--- src/rtl/booth_mul_sched_pkg.sv ---
// Shared types for the Booth multiplier scheduler: requester state, in-flight tag, index width.
package booth_mul_sched_pkg;

  function automatic int unsigned idx_w(input int unsigned n);
    return (n <= 2) ? 1 : $clog2(n);
  endfunction

  localparam int unsigned NREQ_MAX = 8;
  localparam int unsigned IDX_W    = idx_w(NREQ_MAX);

  typedef enum logic [1:0] {
    IDLE     = 2'd0,
    INFLIGHT = 2'd1,
    DONE     = 2'd2
  } req_state_t;

  typedef struct packed {
    logic             vld;
    logic [IDX_W-1:0] idx;
  } tag_t;

endpackage

--- src/rtl/booth_mul_sched_if.sv ---
// Requester-side operand and result handshakes of the shared multiplier scheduler.
interface booth_mul_sched_if #(
  parameter int unsigned NREQ = 4,
  parameter int unsigned A_W  = 10,
  parameter int unsigned P_W  = 20
);
  logic [NREQ-1:0]     req_valid;
  logic [NREQ-1:0]     req_ready;
  logic [NREQ*A_W-1:0] req_a;
  logic [NREQ*A_W-1:0] req_b;
  logic [NREQ-1:0]     res_valid;
  logic [NREQ-1:0]     res_ready;
  logic [P_W-1:0]      res_p;
  logic [NREQ*P_W-1:0] res_p_all;

  modport master (
    output req_valid, req_a, req_b, res_ready,
    input  req_ready, res_valid, res_p, res_p_all
  );

  modport slave (
    input  req_valid, req_a, req_b, res_ready,
    output req_ready, res_valid, res_p, res_p_all
  );
endinterface

--- src/rtl/booth_mul_sched_rr_arbiter.sv ---
// Combinational round-robin arbiter: the first requester at or after the pointer (wrapping) wins.
import booth_mul_sched_pkg::*;

module rr_arbiter #(
  parameter int unsigned N = 4
) (
  input  logic [N-1:0]     i_req,
  input  logic [IDX_W-1:0] i_ptr,
  output logic [N-1:0]     o_gnt,
  output logic [IDX_W-1:0] o_gnt_idx
);
  logic             w_found;
  logic [IDX_W-1:0] w_cand;

  always_comb begin
    o_gnt     = '0;
    o_gnt_idx = '0;
    w_found   = 1'b0;
    w_cand    = '0;
    for (int unsigned k = 0; k < N; k++) begin
      w_cand = IDX_W'((32'(i_ptr) + k) % N);
      if (!w_found && i_req[w_cand]) begin
        w_found        = 1'b1;
        o_gnt[w_cand]  = 1'b1;
        o_gnt_idx      = w_cand;
      end
    end
  end
endmodule

--- src/rtl/booth_mul_sched.sv ---
// Shares one fixed-latency multiplier among NREQ requesters: RR issue, tag tracking, per-requester result hold.
import booth_mul_sched_pkg::*;

module booth_mul_sched #(
  parameter int unsigned NREQ    = 4,
  parameter int unsigned A_W     = 10,
  parameter int unsigned P_W     = 20,
  parameter int unsigned MUL_LAT = 2
) (
  input  logic                clk,
  input  logic                rst,
  booth_mul_sched_if.slave    bus,
  output logic                o_mul_in_valid,
  output logic [A_W-1:0]      o_mul_a,
  output logic [A_W-1:0]      o_mul_b,
  input  logic [P_W-1:0]      i_mul_p,
  output logic                o_busy
);
  req_state_t       r_state    [NREQ];
  logic [P_W-1:0]   r_hold     [NREQ];
  logic [IDX_W-1:0] r_ptr;
  tag_t             r_tag_in;
  tag_t             r_tag_pipe [MUL_LAT];

  logic [NREQ-1:0]  w_elig;
  logic [NREQ-1:0]  w_gnt;
  logic [IDX_W-1:0] w_gnt_idx;
  logic             w_any_gnt;
  logic [A_W-1:0]   w_sel_a;
  logic [A_W-1:0]   w_sel_b;
  logic [IDX_W-1:0] w_ptr_nxt;
  tag_t             w_ret;

  // Grants are suppressed while reset is held so no handshake can be lost.
  always_comb begin
    for (int unsigned i = 0; i < NREQ; i++) begin
      w_elig[i] = bus.req_valid[i] && (r_state[i] == IDLE) && !rst;
    end
  end

  rr_arbiter #(.N(NREQ)) u_arb (
    .i_req     (w_elig),
    .i_ptr     (r_ptr),
    .o_gnt     (w_gnt),
    .o_gnt_idx (w_gnt_idx)
  );

  assign bus.req_ready = w_gnt;
  assign w_any_gnt     = |w_gnt;
  assign w_sel_a       = bus.req_a[32'(w_gnt_idx)*A_W +: A_W];
  assign w_sel_b       = bus.req_b[32'(w_gnt_idx)*A_W +: A_W];
  assign w_ptr_nxt     = IDX_W'((32'(w_gnt_idx) + 1) % NREQ);
  assign w_ret         = r_tag_pipe[MUL_LAT-1];

  always_ff @(posedge clk) begin
    if (rst) begin
      r_ptr          <= '0;
      r_tag_in       <= '0;
      o_mul_in_valid <= 1'b0;
      o_mul_a        <= '0;
      o_mul_b        <= '0;
      for (int unsigned k = 0; k < MUL_LAT; k++) r_tag_pipe[k] <= '0;
      for (int unsigned i = 0; i < NREQ; i++) begin
        r_state[i] <= IDLE;
        r_hold[i]  <= '0;
      end
    end else begin
      o_mul_in_valid <= w_any_gnt;
      r_tag_in       <= '{vld: w_any_gnt, idx: w_gnt_idx};
      r_tag_pipe[0]  <= r_tag_in;
      for (int unsigned k = 1; k < MUL_LAT; k++) r_tag_pipe[k] <= r_tag_pipe[k-1];
      if (w_any_gnt) begin
        o_mul_a <= w_sel_a;
        o_mul_b <= w_sel_b;
        r_ptr   <= w_ptr_nxt;
      end
      // Grant, return and result handshake each touch a requester in a different state.
      for (int unsigned i = 0; i < NREQ; i++) begin
        case (r_state[i])
          IDLE:     if (w_gnt[i]) r_state[i] <= INFLIGHT;
          INFLIGHT: if (w_ret.vld && (w_ret.idx == IDX_W'(i))) begin
                      r_state[i] <= DONE;
                      r_hold[i]  <= i_mul_p;
                    end
          DONE:     if (bus.res_ready[i]) r_state[i] <= IDLE;
          default:  r_state[i] <= IDLE;
        endcase
      end
    end
  end

  // Lowest-index valid slot drives the shared result bus.
  always_comb begin
    bus.res_p = '0;
    o_busy    = 1'b0;
    for (int i = int'(NREQ) - 1; i >= 0; i--) begin
      bus.res_valid[i]              = (r_state[i] == DONE);
      bus.res_p_all[i*P_W +: P_W]   = r_hold[i];
      if (r_state[i] == DONE) bus.res_p = r_hold[i];
      if (r_state[i] != IDLE) o_busy = 1'b1;
    end
  end
endmodule

--- src/flat_wrapper.sv ---
// flat-port wrapper written by rule: the top's interface ports become plain ports
module booth_mul_sched_flat 
#(
  parameter int unsigned NREQ    = 4,
  parameter int unsigned A_W     = 10,
  parameter int unsigned P_W     = 20,
  parameter int unsigned MUL_LAT = 2
)
  (clk, rst, o_mul_in_valid, o_mul_a, o_mul_b, i_mul_p, o_busy, bus_req_valid, bus_req_a, bus_req_b, bus_res_ready, bus_req_ready, bus_res_valid, bus_res_p, bus_res_p_all);
  booth_mul_sched_if #(.NREQ(NREQ), .A_W(A_W), .P_W(P_W)) bus_i ();
  input  logic clk;
  input  logic rst;
  output logic o_mul_in_valid;
  output logic [A_W-1:0] o_mul_a;
  output logic [A_W-1:0] o_mul_b;
  input  logic [P_W-1:0] i_mul_p;
  output logic o_busy;
  input wire logic [$bits(bus_i.req_valid)-1:0] bus_req_valid;
  input wire logic [$bits(bus_i.req_a)-1:0] bus_req_a;
  input wire logic [$bits(bus_i.req_b)-1:0] bus_req_b;
  input wire logic [$bits(bus_i.res_ready)-1:0] bus_res_ready;
  output wire logic [$bits(bus_i.req_ready)-1:0] bus_req_ready;
  output wire logic [$bits(bus_i.res_valid)-1:0] bus_res_valid;
  output wire logic [$bits(bus_i.res_p)-1:0] bus_res_p;
  output wire logic [$bits(bus_i.res_p_all)-1:0] bus_res_p_all;
  assign bus_i.req_valid = bus_req_valid;
  assign bus_i.req_a = bus_req_a;
  assign bus_i.req_b = bus_req_b;
  assign bus_i.res_ready = bus_res_ready;
  assign bus_req_ready = bus_i.req_ready;
  assign bus_res_valid = bus_i.res_valid;
  assign bus_res_p = bus_i.res_p;
  assign bus_res_p_all = bus_i.res_p_all;
  booth_mul_sched #(.NREQ(NREQ), .A_W(A_W), .P_W(P_W), .MUL_LAT(MUL_LAT)) u_core (.clk(clk), .rst(rst), .bus(bus_i), .o_mul_in_valid(o_mul_in_valid), .o_mul_a(o_mul_a), .o_mul_b(o_mul_b), .i_mul_p(i_mul_p), .o_busy(o_busy));
endmodule
--- config.mk ---
export PLATFORM = ihp-sg13g2
export DESIGN_NAME = booth_mul_sched_flat
export DESIGN_NICKNAME = d
export VERILOG_FILES = /design/src/rtl/booth_mul_sched_pkg.sv /design/src/rtl/booth_mul_sched_if.sv /design/src/rtl/booth_mul_sched_rr_arbiter.sv /design/src/rtl/booth_mul_sched.sv /design/src/flat_wrapper.sv
export SDC_FILE = /design/constraint.sdc
export NUM_CORES = 1
export LEC_CHECK = 0
export BUFFER_PORTS_ARGS = -buffer_cell sg13g2_buf_2
export CORE_MARGIN = 25
export CORE_UTILIZATION = 50
export CTS_BUF_LIST = sg13g2_buf_8
export DETAILED_ROUTE_END_ITERATION = 16
export PLACE_DENSITY = 0.88
export RECOVER_POWER = 100
export SLEW_MARGIN = 10
export SYNTH_ARGS = -nofsm -noshare
export SYNTH_HDL_FRONTEND = slang
export SYNTH_SLANG_ARGS = --single-unit
export TNS_END_PERCENT = 30
--- constraint.sdc ---
create_clock -name clk -period 1.3 [get_ports clk]
set_clock_uncertainty 0.05 [all_clocks]
set_input_delay 0.13 -clock clk [delete_from_list [all_inputs] [get_ports clk]]
set_output_delay 0.13 -clock clk [all_outputs]
set_load 0.01 [all_outputs]
==> metrics, run 1 <==
share of cells above drive strength 1 21.7%; min-delay worst type input pin to register; Max Root-Sink Buffers 3; area occupied by multi-input gates 4920 sq um; top-area cell type share of the netlist area 50.4%; violated checks fanout limit, setup timing; number of I/O pins 240; Storage cell area 5840 sq um; R2R Setup Slk -160 ps; pre-CTS WS -72.8 ps; Mapped Area 11600 sq um; register bit total from synthesis 119; XOR/XNOR Fraction of Synth Area 0%; CP endpoint kind output port; Post-Route WL 37.7 mm; number of max-cap violations 0; Slew Limit Fails 0; Power Density 617 nW/um^2; DIE AREA 40900 sq um; clock slew at reported path FFs 20 ps; count of input and output buffers 239; Final Power 10.8 mW; TAP cells 0; Routability Congestion 0.612; Starting Density 51.8%; worst-path maximum fanout 6; Worst slew margin 89.7%; min Tclk post-route 1520 ps; fill count 865; unrepaired setup endpoints after global routing true; Ys Warns 1; Post-Syn Instances 738; worst setup margin -218 ps; Chip Height 202 um; number of global-route vias before repair 7022; peak supply drop 8.56 mV; wire length on Metal2 18.2 mm; Area Overhead vs Synth 51.2%; sequential area share after synthesis 50.4%; final setup violation count 73; wire length per cell 29.7 um; initial antenna violation count 0; Compound-Gate Fraction of Synth Area 15.9%; Vias/cell 5.76; nets@finish 1375; pins over their fanout limit 1; Required @ worst endpoint 1120 ps; post-synthesis simple-gate area fraction 19.2%; root buf cell buf_8; CTS Buf Count 49; run status complete, but fails checks; worst hold slack 14.5 ps; largest family of logic cells by synthesized area simple AND/OR/NAND/NOR gates; CTS tree built; Yosys top cell by area dfrbpq_1; Total GRT Usage 11.2%; largest net degree at the start of global routing 17; via count 7323; # diodes 0; mux contribution to synthesized area 6.27%; Post-route DRC 0; Core Area 22400 sq um; CTS HTree Levels 5; DPL Wire Length 25.6 mm; synth cell count leaders 119 x dfrbpq_1, 108 x o21ai_1, 91 x nand2_1; Sink Count 119; Detailed Route Iter0 Violations 606; Hold Vio Cnt, Final 0; first-pass GRT wire length 52.5 mm; Syn Area/Cell 15.7 sq um; arrival time at the worst endpoint 1340 ps; FMAX 659 MHz; Metal3 WL 16.8 mm; WS Path Type register to output port; grt total ovfl 0; Die Wd 202 um; Worst Tran Pin Value 259 ps; most common cell in the netlist dfrbpq_1; fin crit share 117%; worst reg2reg path depth 9; Clk Latency, worst-skew pair 300 ps; Hold Path Stages 3; top_reg_cell synth dfrbpq_1; kind of start point of the critical path register; Pre-antenna DRT Iters 5; Area contributors post-synth dfrbpq_1 50%, o21ai_1 8.5%, mux2_1 6.3%; Pleak 465 nW; WL Metal4 2.71 mm; Rows 39; post-synthesis cell type count 30; Antenna Violating Nets Remaining 0
report_power, final:
group | internal, mW | switching (mW)
Clock | 2.77 | 1.35
Sequential | 5.29 | 0.101
Combinational | 0.642 | 0.652
Total | 8.70 | 2.10
area by class of cell:
| cell class | instances | share of cell area (%) |
|---|---|---|
| multi-input cells | 494 | 28.1 |
| repair buffers | 416 | 24.7 |
| clock buffers | 49 | 6.60 |
| flip-flops and latches | 119 | 33.4 |
| inverters | 66 | 2.09 |
| tie cells | 119 | 4.93 |
| clock inverters | 9 | 0.280 |
cell families after synthesis:
logic type	Yosys count
flops	119
other cells	1
buf+inv	124
mux	40
simple gates	269
compound gates	185
final timing paths:
kind                                                    startpoint                                  to
worst max-delay path            u_core.r_state[0][5]$_SDFFCE_PP0P_                       bus_res_p[16]
worst min-delay path                                 bus_req_a[18]      u_core.o_mul_a[8]$_SDFFE_PP0P_
worst max register to register  u_core.r_state[0][5]$_SDFFCE_PP0P_      u_core.o_mul_b[3]$_SDFFE_PP0P_
worst min register to register  u_core.r_tag_pipe[0][0]$_SDFF_PP0_  u_core.r_tag_pipe[0][4]$_SDFF_PP0_
sequential cells by signal, indices dropped and copies added (netlist names):
register and count:
u_core.r_hold 80, u_core.o_mul_a 10, u_core.o_mul_b 10, u_core.r_state 8
u_core.r_tag_pipe 6, u_core.r_ptr 2, u_core.r_tag_in 2, u_core.o_mul_in_valid 1
metal layers:
layer,track usage [%],part of all wire [%]
Metal4,0.720,7.2
Metal5,0,0.082
Metal2,26.9,48
Metal3,18.2,45
worst max-delay path, cell delays in order, from the launching register on:
cell and delay [ps]:
dfrbpq_2 190, nor2b_2 140, nor2_2 60, buf_8 100
buf_1 70, a22oi_1 110, nor2_1 60, a21oi_1 100
o21ai_1 100, buf_2 110
layout by cell type, fill, tap and decap left out, drive strengths merged, types with 3 or more instances in the layout:
master,n
and2,4
nand3,4
dfrbpq,119
a21oi,30
o21ai,108
a22oi,23
mux2,40
tiehi,119
a21o,3
nor4,4
nor2,57
nor3,6
nand2,92
nor2b,32
nand2b,62
buf,406
inv,75
or2,6
a221oi,21
dlygate4sd3,59
timing repair:
item | CTS | global route
setup buffers | 11 | 25
hold buffers | 57 | 2
pin swaps | 16 | 36
setup endpoints to repair | 36 | 78
endpoints found under the hold margin | 88 | 1
gates resized for setup | 31 | 47
metrics by stage:
stage	setup TNS [ps]	utilization (%)	cell area [sq um]	std cells
global placement	0	66.6	14900	1124
global route	-15100	78.3	17500	1272
CTS	-3560	77.2	17300	1250
floorplan	0	-	12400	856
finish	-6790	78.3	17500	1272
detailed placement	-1150	66.6	14900	1124
Power figures use the tool's default switching activity.
==> run 2: changes to the inputs <==
--- a/config.mk
+++ b/config.mk
@@ -16,4 +16,3 @@
 export SYNTH_ARGS = -nofsm -noshare
 export SYNTH_HDL_FRONTEND = slang
 export SYNTH_SLANG_ARGS = --single-unit
-export TNS_END_PERCENT = 30
==> run 2 against run 1 <==
  * The flow still finishes with violations (fanout limit, setup timing)
  * Register-to-register slack got worse by 30 ps
  * Core utilization up 3.1 points
  * Fmax decreased by 4.2%
  * Non-clock buffer count increased by 27
  * Power is 1.6% higher
  * Sequential cell count did not move
  * Sequential share of layout area decreased by 1.3 points
==> metrics, run 2 (synthesis results as in run 1) <==
run status complete, but fails checks; violated checks fanout limit, setup timing; Clk Latency, worst-skew pair 300 ps; CTS Buf Count 49; Power Density 604 nW/um^2; min Tclk post-route 1580 ps; Vias/cell 6.16; arrival time at the worst endpoint 1400 ps; Total GRT Usage 11.7%; Critical Path Most Common Cell buf_8; Max Used Layer Metal5; CTS HTree Levels 5; delay of the slowest critical-path stage 190 ps; Antenna Violating Nets Remaining 0; Core Area 22400 sq um; Area Overhead vs Synth 57.2%; Post-route DRC 0; Rows 39; worst reg2reg path depth 10; reg-to-reg startpoint u_core.r_state[0][5]$_SDFFCE_PP0P_; initial antenna violation count 0; Hold Path Stages 3; area occupied by multi-input gates 4970 sq um; Slew Limit Fails 0; clock slew at reported path FFs 30 ps; Max Root-Sink Buffers 3; delay-heaviest family, CP compound AO/OA/AOI/OAI gates; Largest regs u_core.r_hold (80), u_core.o_mul_a (10), u_core.o_mul_b (10); placed cell count 1124; Largest Register u_core.r_hold; R2R Setup Slk -190 ps; WS Path Type register to output port; share of cells above drive strength 1 26.8%; Die Wd 202 um; DPL Wire Length 25.6 mm; number of I/O pins 240; DIE AREA 40900 sq um; Pleak 454 nW; root buf cell buf_8; nets@finish 1402; kind of start point of the critical path register; worst-path maximum fanout 6; min-delay src bus_req_b[14]; # diodes 0; Worst slew margin 91.6%; FF-to-FF End u_core.o_mul_b[7]$_SDFFE_PP0P_; slowest CP cell dfrbpq_2; Hold Vio Cnt, Final 0; Routability Congestion 0.612; largest net degree at the start of global routing 17; pins over their fanout limit 1; Starting Density 51.8%; wire length on Metal2 20.1 mm; peak supply drop 8.98 mV; most frequent cells in the layout 190 x buf_2, 145 x buf_1, 119 x tiehi; final setup violation count 70; max reg flops 80; Hold Path End u_core.o_mul_b[4]$_SDFFE_PP0P_; number of global-route vias before repair 7158; WL Metal4 4.99 mm; Final Power 11.0 mW; TAP cells 0; Required @ worst endpoint 1120 ps; crit-path cells nor2b_2 -> nor2_2 -> buf_8 -> buf_8 -> a22oi_1 -> nor2_1 -> a21oi_1 -> o21ai_1 -> buf_2; CTS tree built; first-pass GRT wire length 54.8 mm; Pre-antenna DRT Iters 5; Worst Tran Pin Value 211 ps; Post-Route WL 43.6 mm; unrepaired setup endpoints after global routing true; min-delay worst type input pin to register; Sink Count 119; Detailed Route Iter0 Violations 939; wire length per cell 33.6 um; Storage cell area 5840 sq um; count of input and output buffers 239; Buf/Inv on CP 3; grt total ovfl 0; fin cells 1299; number of max-cap violations 0; worst setup margin -285 ps; CP endpoint kind output port; Chip Height 202 um; fill count 771; Metal3 WL 18.4 mm; via count 8005; most common cell after layout, fill and taps aside buf_2; fin crit share 122%; FMAX 631 MHz
## run 2: changes by cell type in the layout (fill, tap and decap cells not counted), sizes merged
cell and change:
buf +29, dlygate4sd3 -2
## run 2: power by group
part,total [mW],switching [mW],internal [mW]
combinational,1.39,0.693,0.699
clock,4.20,1.42,2.77
sequential,5.39,0.103,5.29
total,11.0,2.22,8.76
## run 2: per-layer routing
| layer | vias up | GRT usage, % |
|---|---|---|
| Metal5 | - | 0 |
| Metal4 | 4 | 1.05 |
| Metal3 | 699 | 18.5 |
| Metal2 | 3754 | 28.5 |
| Metal1 | 3548 | - |
## run 2: how the worst max path moves through the flow
stage	startpoint	endpoint	slack [ps]	cells after the start
2_1_floorplan	rst	u_core.o_mul_a[2]$_SDFFE_PP0P_	120	10
3_3_place_gp	rst	u_core.r_hold[0][15]$_SDFFCE_PN0P_	2	8
3_5_place_dp	rst	u_core.r_hold[0][4]$_SDFFCE_PN0P_	-70	8
4_1_cts	u_core.r_state[0][6]$_SDFFCE_PP0P_	bus_res_p[7]	-160	9
5_1_grt	u_core.r_state[0][5]$_SDFFCE_PP0P_	bus_res_p[2]	-330	9
6_report	u_core.r_state[0][5]$_SDFFCE_PP0P_	bus_res_p[2]	-280	9
## run 2: final cells by class
cell class                 instances  area share, %
clock inverter                     9          0.269
tie                              119           4.75
sequential                       119           32.1
clock buffer                      49           6.35
multi-input combinational        494           27.3
inverter                          66           2.01
timing repair buffer             443           27.2
## run 2: repair_timing
| action | 4_1_cts | 5_1_grt |
|---|---|---|
| pin swaps | 38 | 56 |
| resized for setup | 56 | 86 |
| endpoints found under the hold margin | 88 | 0 |
| hold buffers | 57 | 0 |
| setup buffers | 36 | 29 |
| endpoints found under the setup margin | 36 | 100 |
## run 2: tightest hold or removal path, delay by kind of cell
kind	cells	cell delay (ps)
AOI/OAI and AO/OA	2	110
buffers and inverters	1	50
## run 2: metrics by stage
stage | area, sq um | TNS (ps) | hold WS (ps) | utilization (%) | setup slack (ps)
floorplan | 12400 | 0 | 176 | - | 118
global placement | 14900 | 0 | 200 | 66.6 | 2.45
detailed placement | 14900 | -1150 | 204 | 66.6 | -72.8
CTS | 17600 | -3050 | 0.983 | 78.7 | -164
global route | 18200 | -12970 | -14.7 | 81.4 | -333
finish | 18200 | -8270 | 5.80 | 81.4 | -285
==> run 3: changes to the inputs <==
--- a/config.mk
+++ b/config.mk
@@ -7,10 +7,10 @@
 export LEC_CHECK = 0
 export BUFFER_PORTS_ARGS = -buffer_cell sg13g2_buf_2
 export CORE_MARGIN = 25
-export CORE_UTILIZATION = 50
+export CORE_UTILIZATION = 25
 export CTS_BUF_LIST = sg13g2_buf_8
 export DETAILED_ROUTE_END_ITERATION = 16
-export PLACE_DENSITY = 0.88
+export PLACE_DENSITY = 0.53
 export RECOVER_POWER = 100
 export SLEW_MARGIN = 10
 export SYNTH_ARGS = -nofsm -noshare
==> run 3 against run 2 <==
  * Critical path depth fell by 3
  * First-iteration DRC count shrank 70%
  * Global-route usage is 5.1 points lower
  * The run still ends with fanout limit, setup timing unresolved
  * Combinational power decreased by 3%
  * Sequential share of layout area is 0.23 points higher
  * Power decreased by 1.3%
  * Clock-buffer cell count unchanged
==> metrics, run 3 (synthesis results as in run 1) <==
min Tclk post-route 1570 ps; Core Area 45400 sq um; Die Wd 265 um; CTS tree built; share of cells above drive strength 1 22.2%; CTS Buf Count 49; P_int 8.78 mW; final setup violation count 61; initial antenna violation count 0; Comb pwr share 12.4%; crit-path cells nor2_1 -> a22oi_1 -> buf_2 -> o21ai_1 -> a21oi_2 -> buf_8; Worst slew margin 86.7%; Net Sw Frac 18.9%; largest net degree at the start of global routing 17; Hold Path End u_core.o_mul_a[0]$_SDFFE_PP0P_; kind of start point of the critical path register; via count 6663; FMAX 636 MHz; Vias/cell 5.10; arrival time at the worst endpoint 1390 ps; Sink Count 119; first-pass GRT wire length 51.9 mm; TAP cells 0; grt total ovfl 0; Required @ worst endpoint 1120 ps; Post-Route WL 36.1 mm; worst hold slack 26.5 ps; Worst Tran Pin Value 334 ps; Hold Vio Cnt, Final 0; clock slew at reported path FFs 30 ps; Clock power frac 37.9%; Slew Limit Fails 0; fin area 18100 sq um; Metal2 usage in global routing 15.1%; worst-path maximum fanout 4; reg-to-reg startpoint u_core.r_state[0][5]$_SDFFCE_PP0P_; pins over their fanout limit 1; slowest CP cell dfrbpq_1; Chip Height 265 um; unrepaired setup endpoints after global routing true; DP Area 15300 sq um; Largest regs u_core.r_hold (80), u_core.o_mul_a (10), u_core.o_mul_b (10); root buf cell buf_8; worst setup margin -272 ps; pre-CTS WS -83.9 ps; Routability Congestion 0.607; nets@finish 1409; CTS HTree Levels 5; most frequent cells in the layout 186 x buf_1, 157 x buf_2, 119 x tiehi; FF-to-FF End u_core.o_mul_a[7]$_SDFFE_PP0P_; Metal4 global-route usage 0.0496%; most common cell after layout, fill and taps aside buf_1; Clk Latency, worst-skew pair 310 ps; DPL Wire Length 27.5 mm; Rows 56; number of max-cap violations 0; Area Overhead vs Synth 56.0%; GRT busiest layer Metal2; Pre-antenna DRT Iters 4; min-delay src bus_req_a[30]; wire length per cell 27.6 um; Starting Density 25.5%; run status complete, but fails checks; worst reg2reg path depth 9; fin crit share 121%; Total GRT Usage 6.66%; max reg flops 80; Buf/Inv on CP 2; R2R Setup Slk -230 ps; Antenna Violating Nets Remaining 0; min-delay worst type input pin to register; Detailed Route Iter0 Violations 279; Hold Path Stages 3; Pleak 1830 nW; # diodes 0; Post-route DRC 0; WS Path Type register to output port; number of global-route vias before repair 6985; CP endpoint kind output port; delay of the slowest critical-path stage 190 ps; violated checks fanout limit, setup timing; Flop pwr share 49.7%; Max Root-Sink Buffers 3; delay-heaviest family, CP compound AO/OA/AOI/OAI gates; Largest Register u_core.r_hold; peak supply drop 12.8 mV; Final Power 10.8 mW; Metal3 usage 11.8%; DIE AREA 70300 sq um; sw power 2.05 mW; Sum Neg Setup Slack -8650 ps; count of input and output buffers 239; Power Density 600 nW/um^2; number of I/O pins 240
==> run 3: changes by cell type in the layout (fill, tap and decap cells not counted), moves of 2 or more <==
cell           before  now
nor2_1             43   48
buf_2             190  157
dfrbpq_1          111  113
nand2_2            14    4
a21oi_1            19   23
dlygate4sd3_1      57   61
buf_1             145  186
dfrbpq_2            8    6
nor2b_1            29   27
nand2_1            78   88
nor2b_2             3    5
nor2_2             14    9
a21oi_2            11    7
buf_8              87   82
==> run 3: tightest hold or removal path, cell delays in order <==
cell and delay (ps):
buf_2 50, a221oi_1 100, o21ai_1 40
==> run 3: how the worst max path moves through the flow <==
stage,startpoint,end,slack [ps],depth (start not counted)
2_1_floorplan,rst,u_core.o_mul_a[2]$_SDFFE_PP0P_,120,10
3_3_place_gp,bus_req_valid[1],u_core.o_mul_a[0]$_SDFFE_PP0P_,-90,8
3_5_place_dp,bus_req_valid[1],u_core.o_mul_a[0]$_SDFFE_PP0P_,-80,8
4_1_cts,u_core.r_state[0][6]$_SDFFCE_PP0P_,bus_res_p[4],-220,9
5_1_grt,u_core.r_state[0][1]$_SDFFCE_PP0P_,bus_req_ready[2],-400,6
6_report,u_core.r_state[0][1]$_SDFFCE_PP0P_,bus_req_ready[2],-270,6
==> run 3: power by group through the flow <==
| stage | registers (mW) | clock network, mW | logic, mW |
|---|---|---|---|
| 5_1_grt | 5.41 | 4.39 | 1.47 |
| 3_3_place_gp | 5.41 | 0 | 1.14 |
| 2_1_floorplan | 5.43 | 0 | 0.593 |
| 3_5_place_dp | 5.42 | 0 | 1.14 |
| 4_1_cts | 5.39 | 4.19 | 1.34 |
| 6_report | 5.38 | 4.10 | 1.35 |
==> run 3: cell type report <==
cell class | count | area (sq um)
Clock buffer | 49 | 1160
Clock inverter | 9 | 49.0
Fill cell | 2916 | 27400
Inverter | 66 | 363
Multi-Input combinational cell | 494 | 4890
Sequential cell | 119 | 5840
Tie cell | 119 | 864
Timing Repair Buffer | 450 | 4890
==> run 3: timing repair <==
item | in CTS | in global routing
resized for setup | 44 | 33
endpoints found under the hold margin | 97 | 1
hold buffers | 60 | 1
pin swaps | 41 | 44
setup buffers | 29 | 20
endpoints found under the setup margin | 30 | 87
==> run 3: layer usage <==
layer   part of all wire, %  wire [um]  up-vias
Metal5               0.0055          2        -
Metal4                  1.2        429        2
Metal3                   49      17700       86
Metal2                   50      17900     3017
Metal1                    -          -     3558
==> run 3: metrics by stage <==
stage,std cells,util [%]
4_1_cts,1289,39.6
5_1_grt,1306,39.8
2_1_floorplan,856,-
6_report,1306,39.8
3_3_place_gp,1144,33.7
3_5_place_dp,1144,33.7
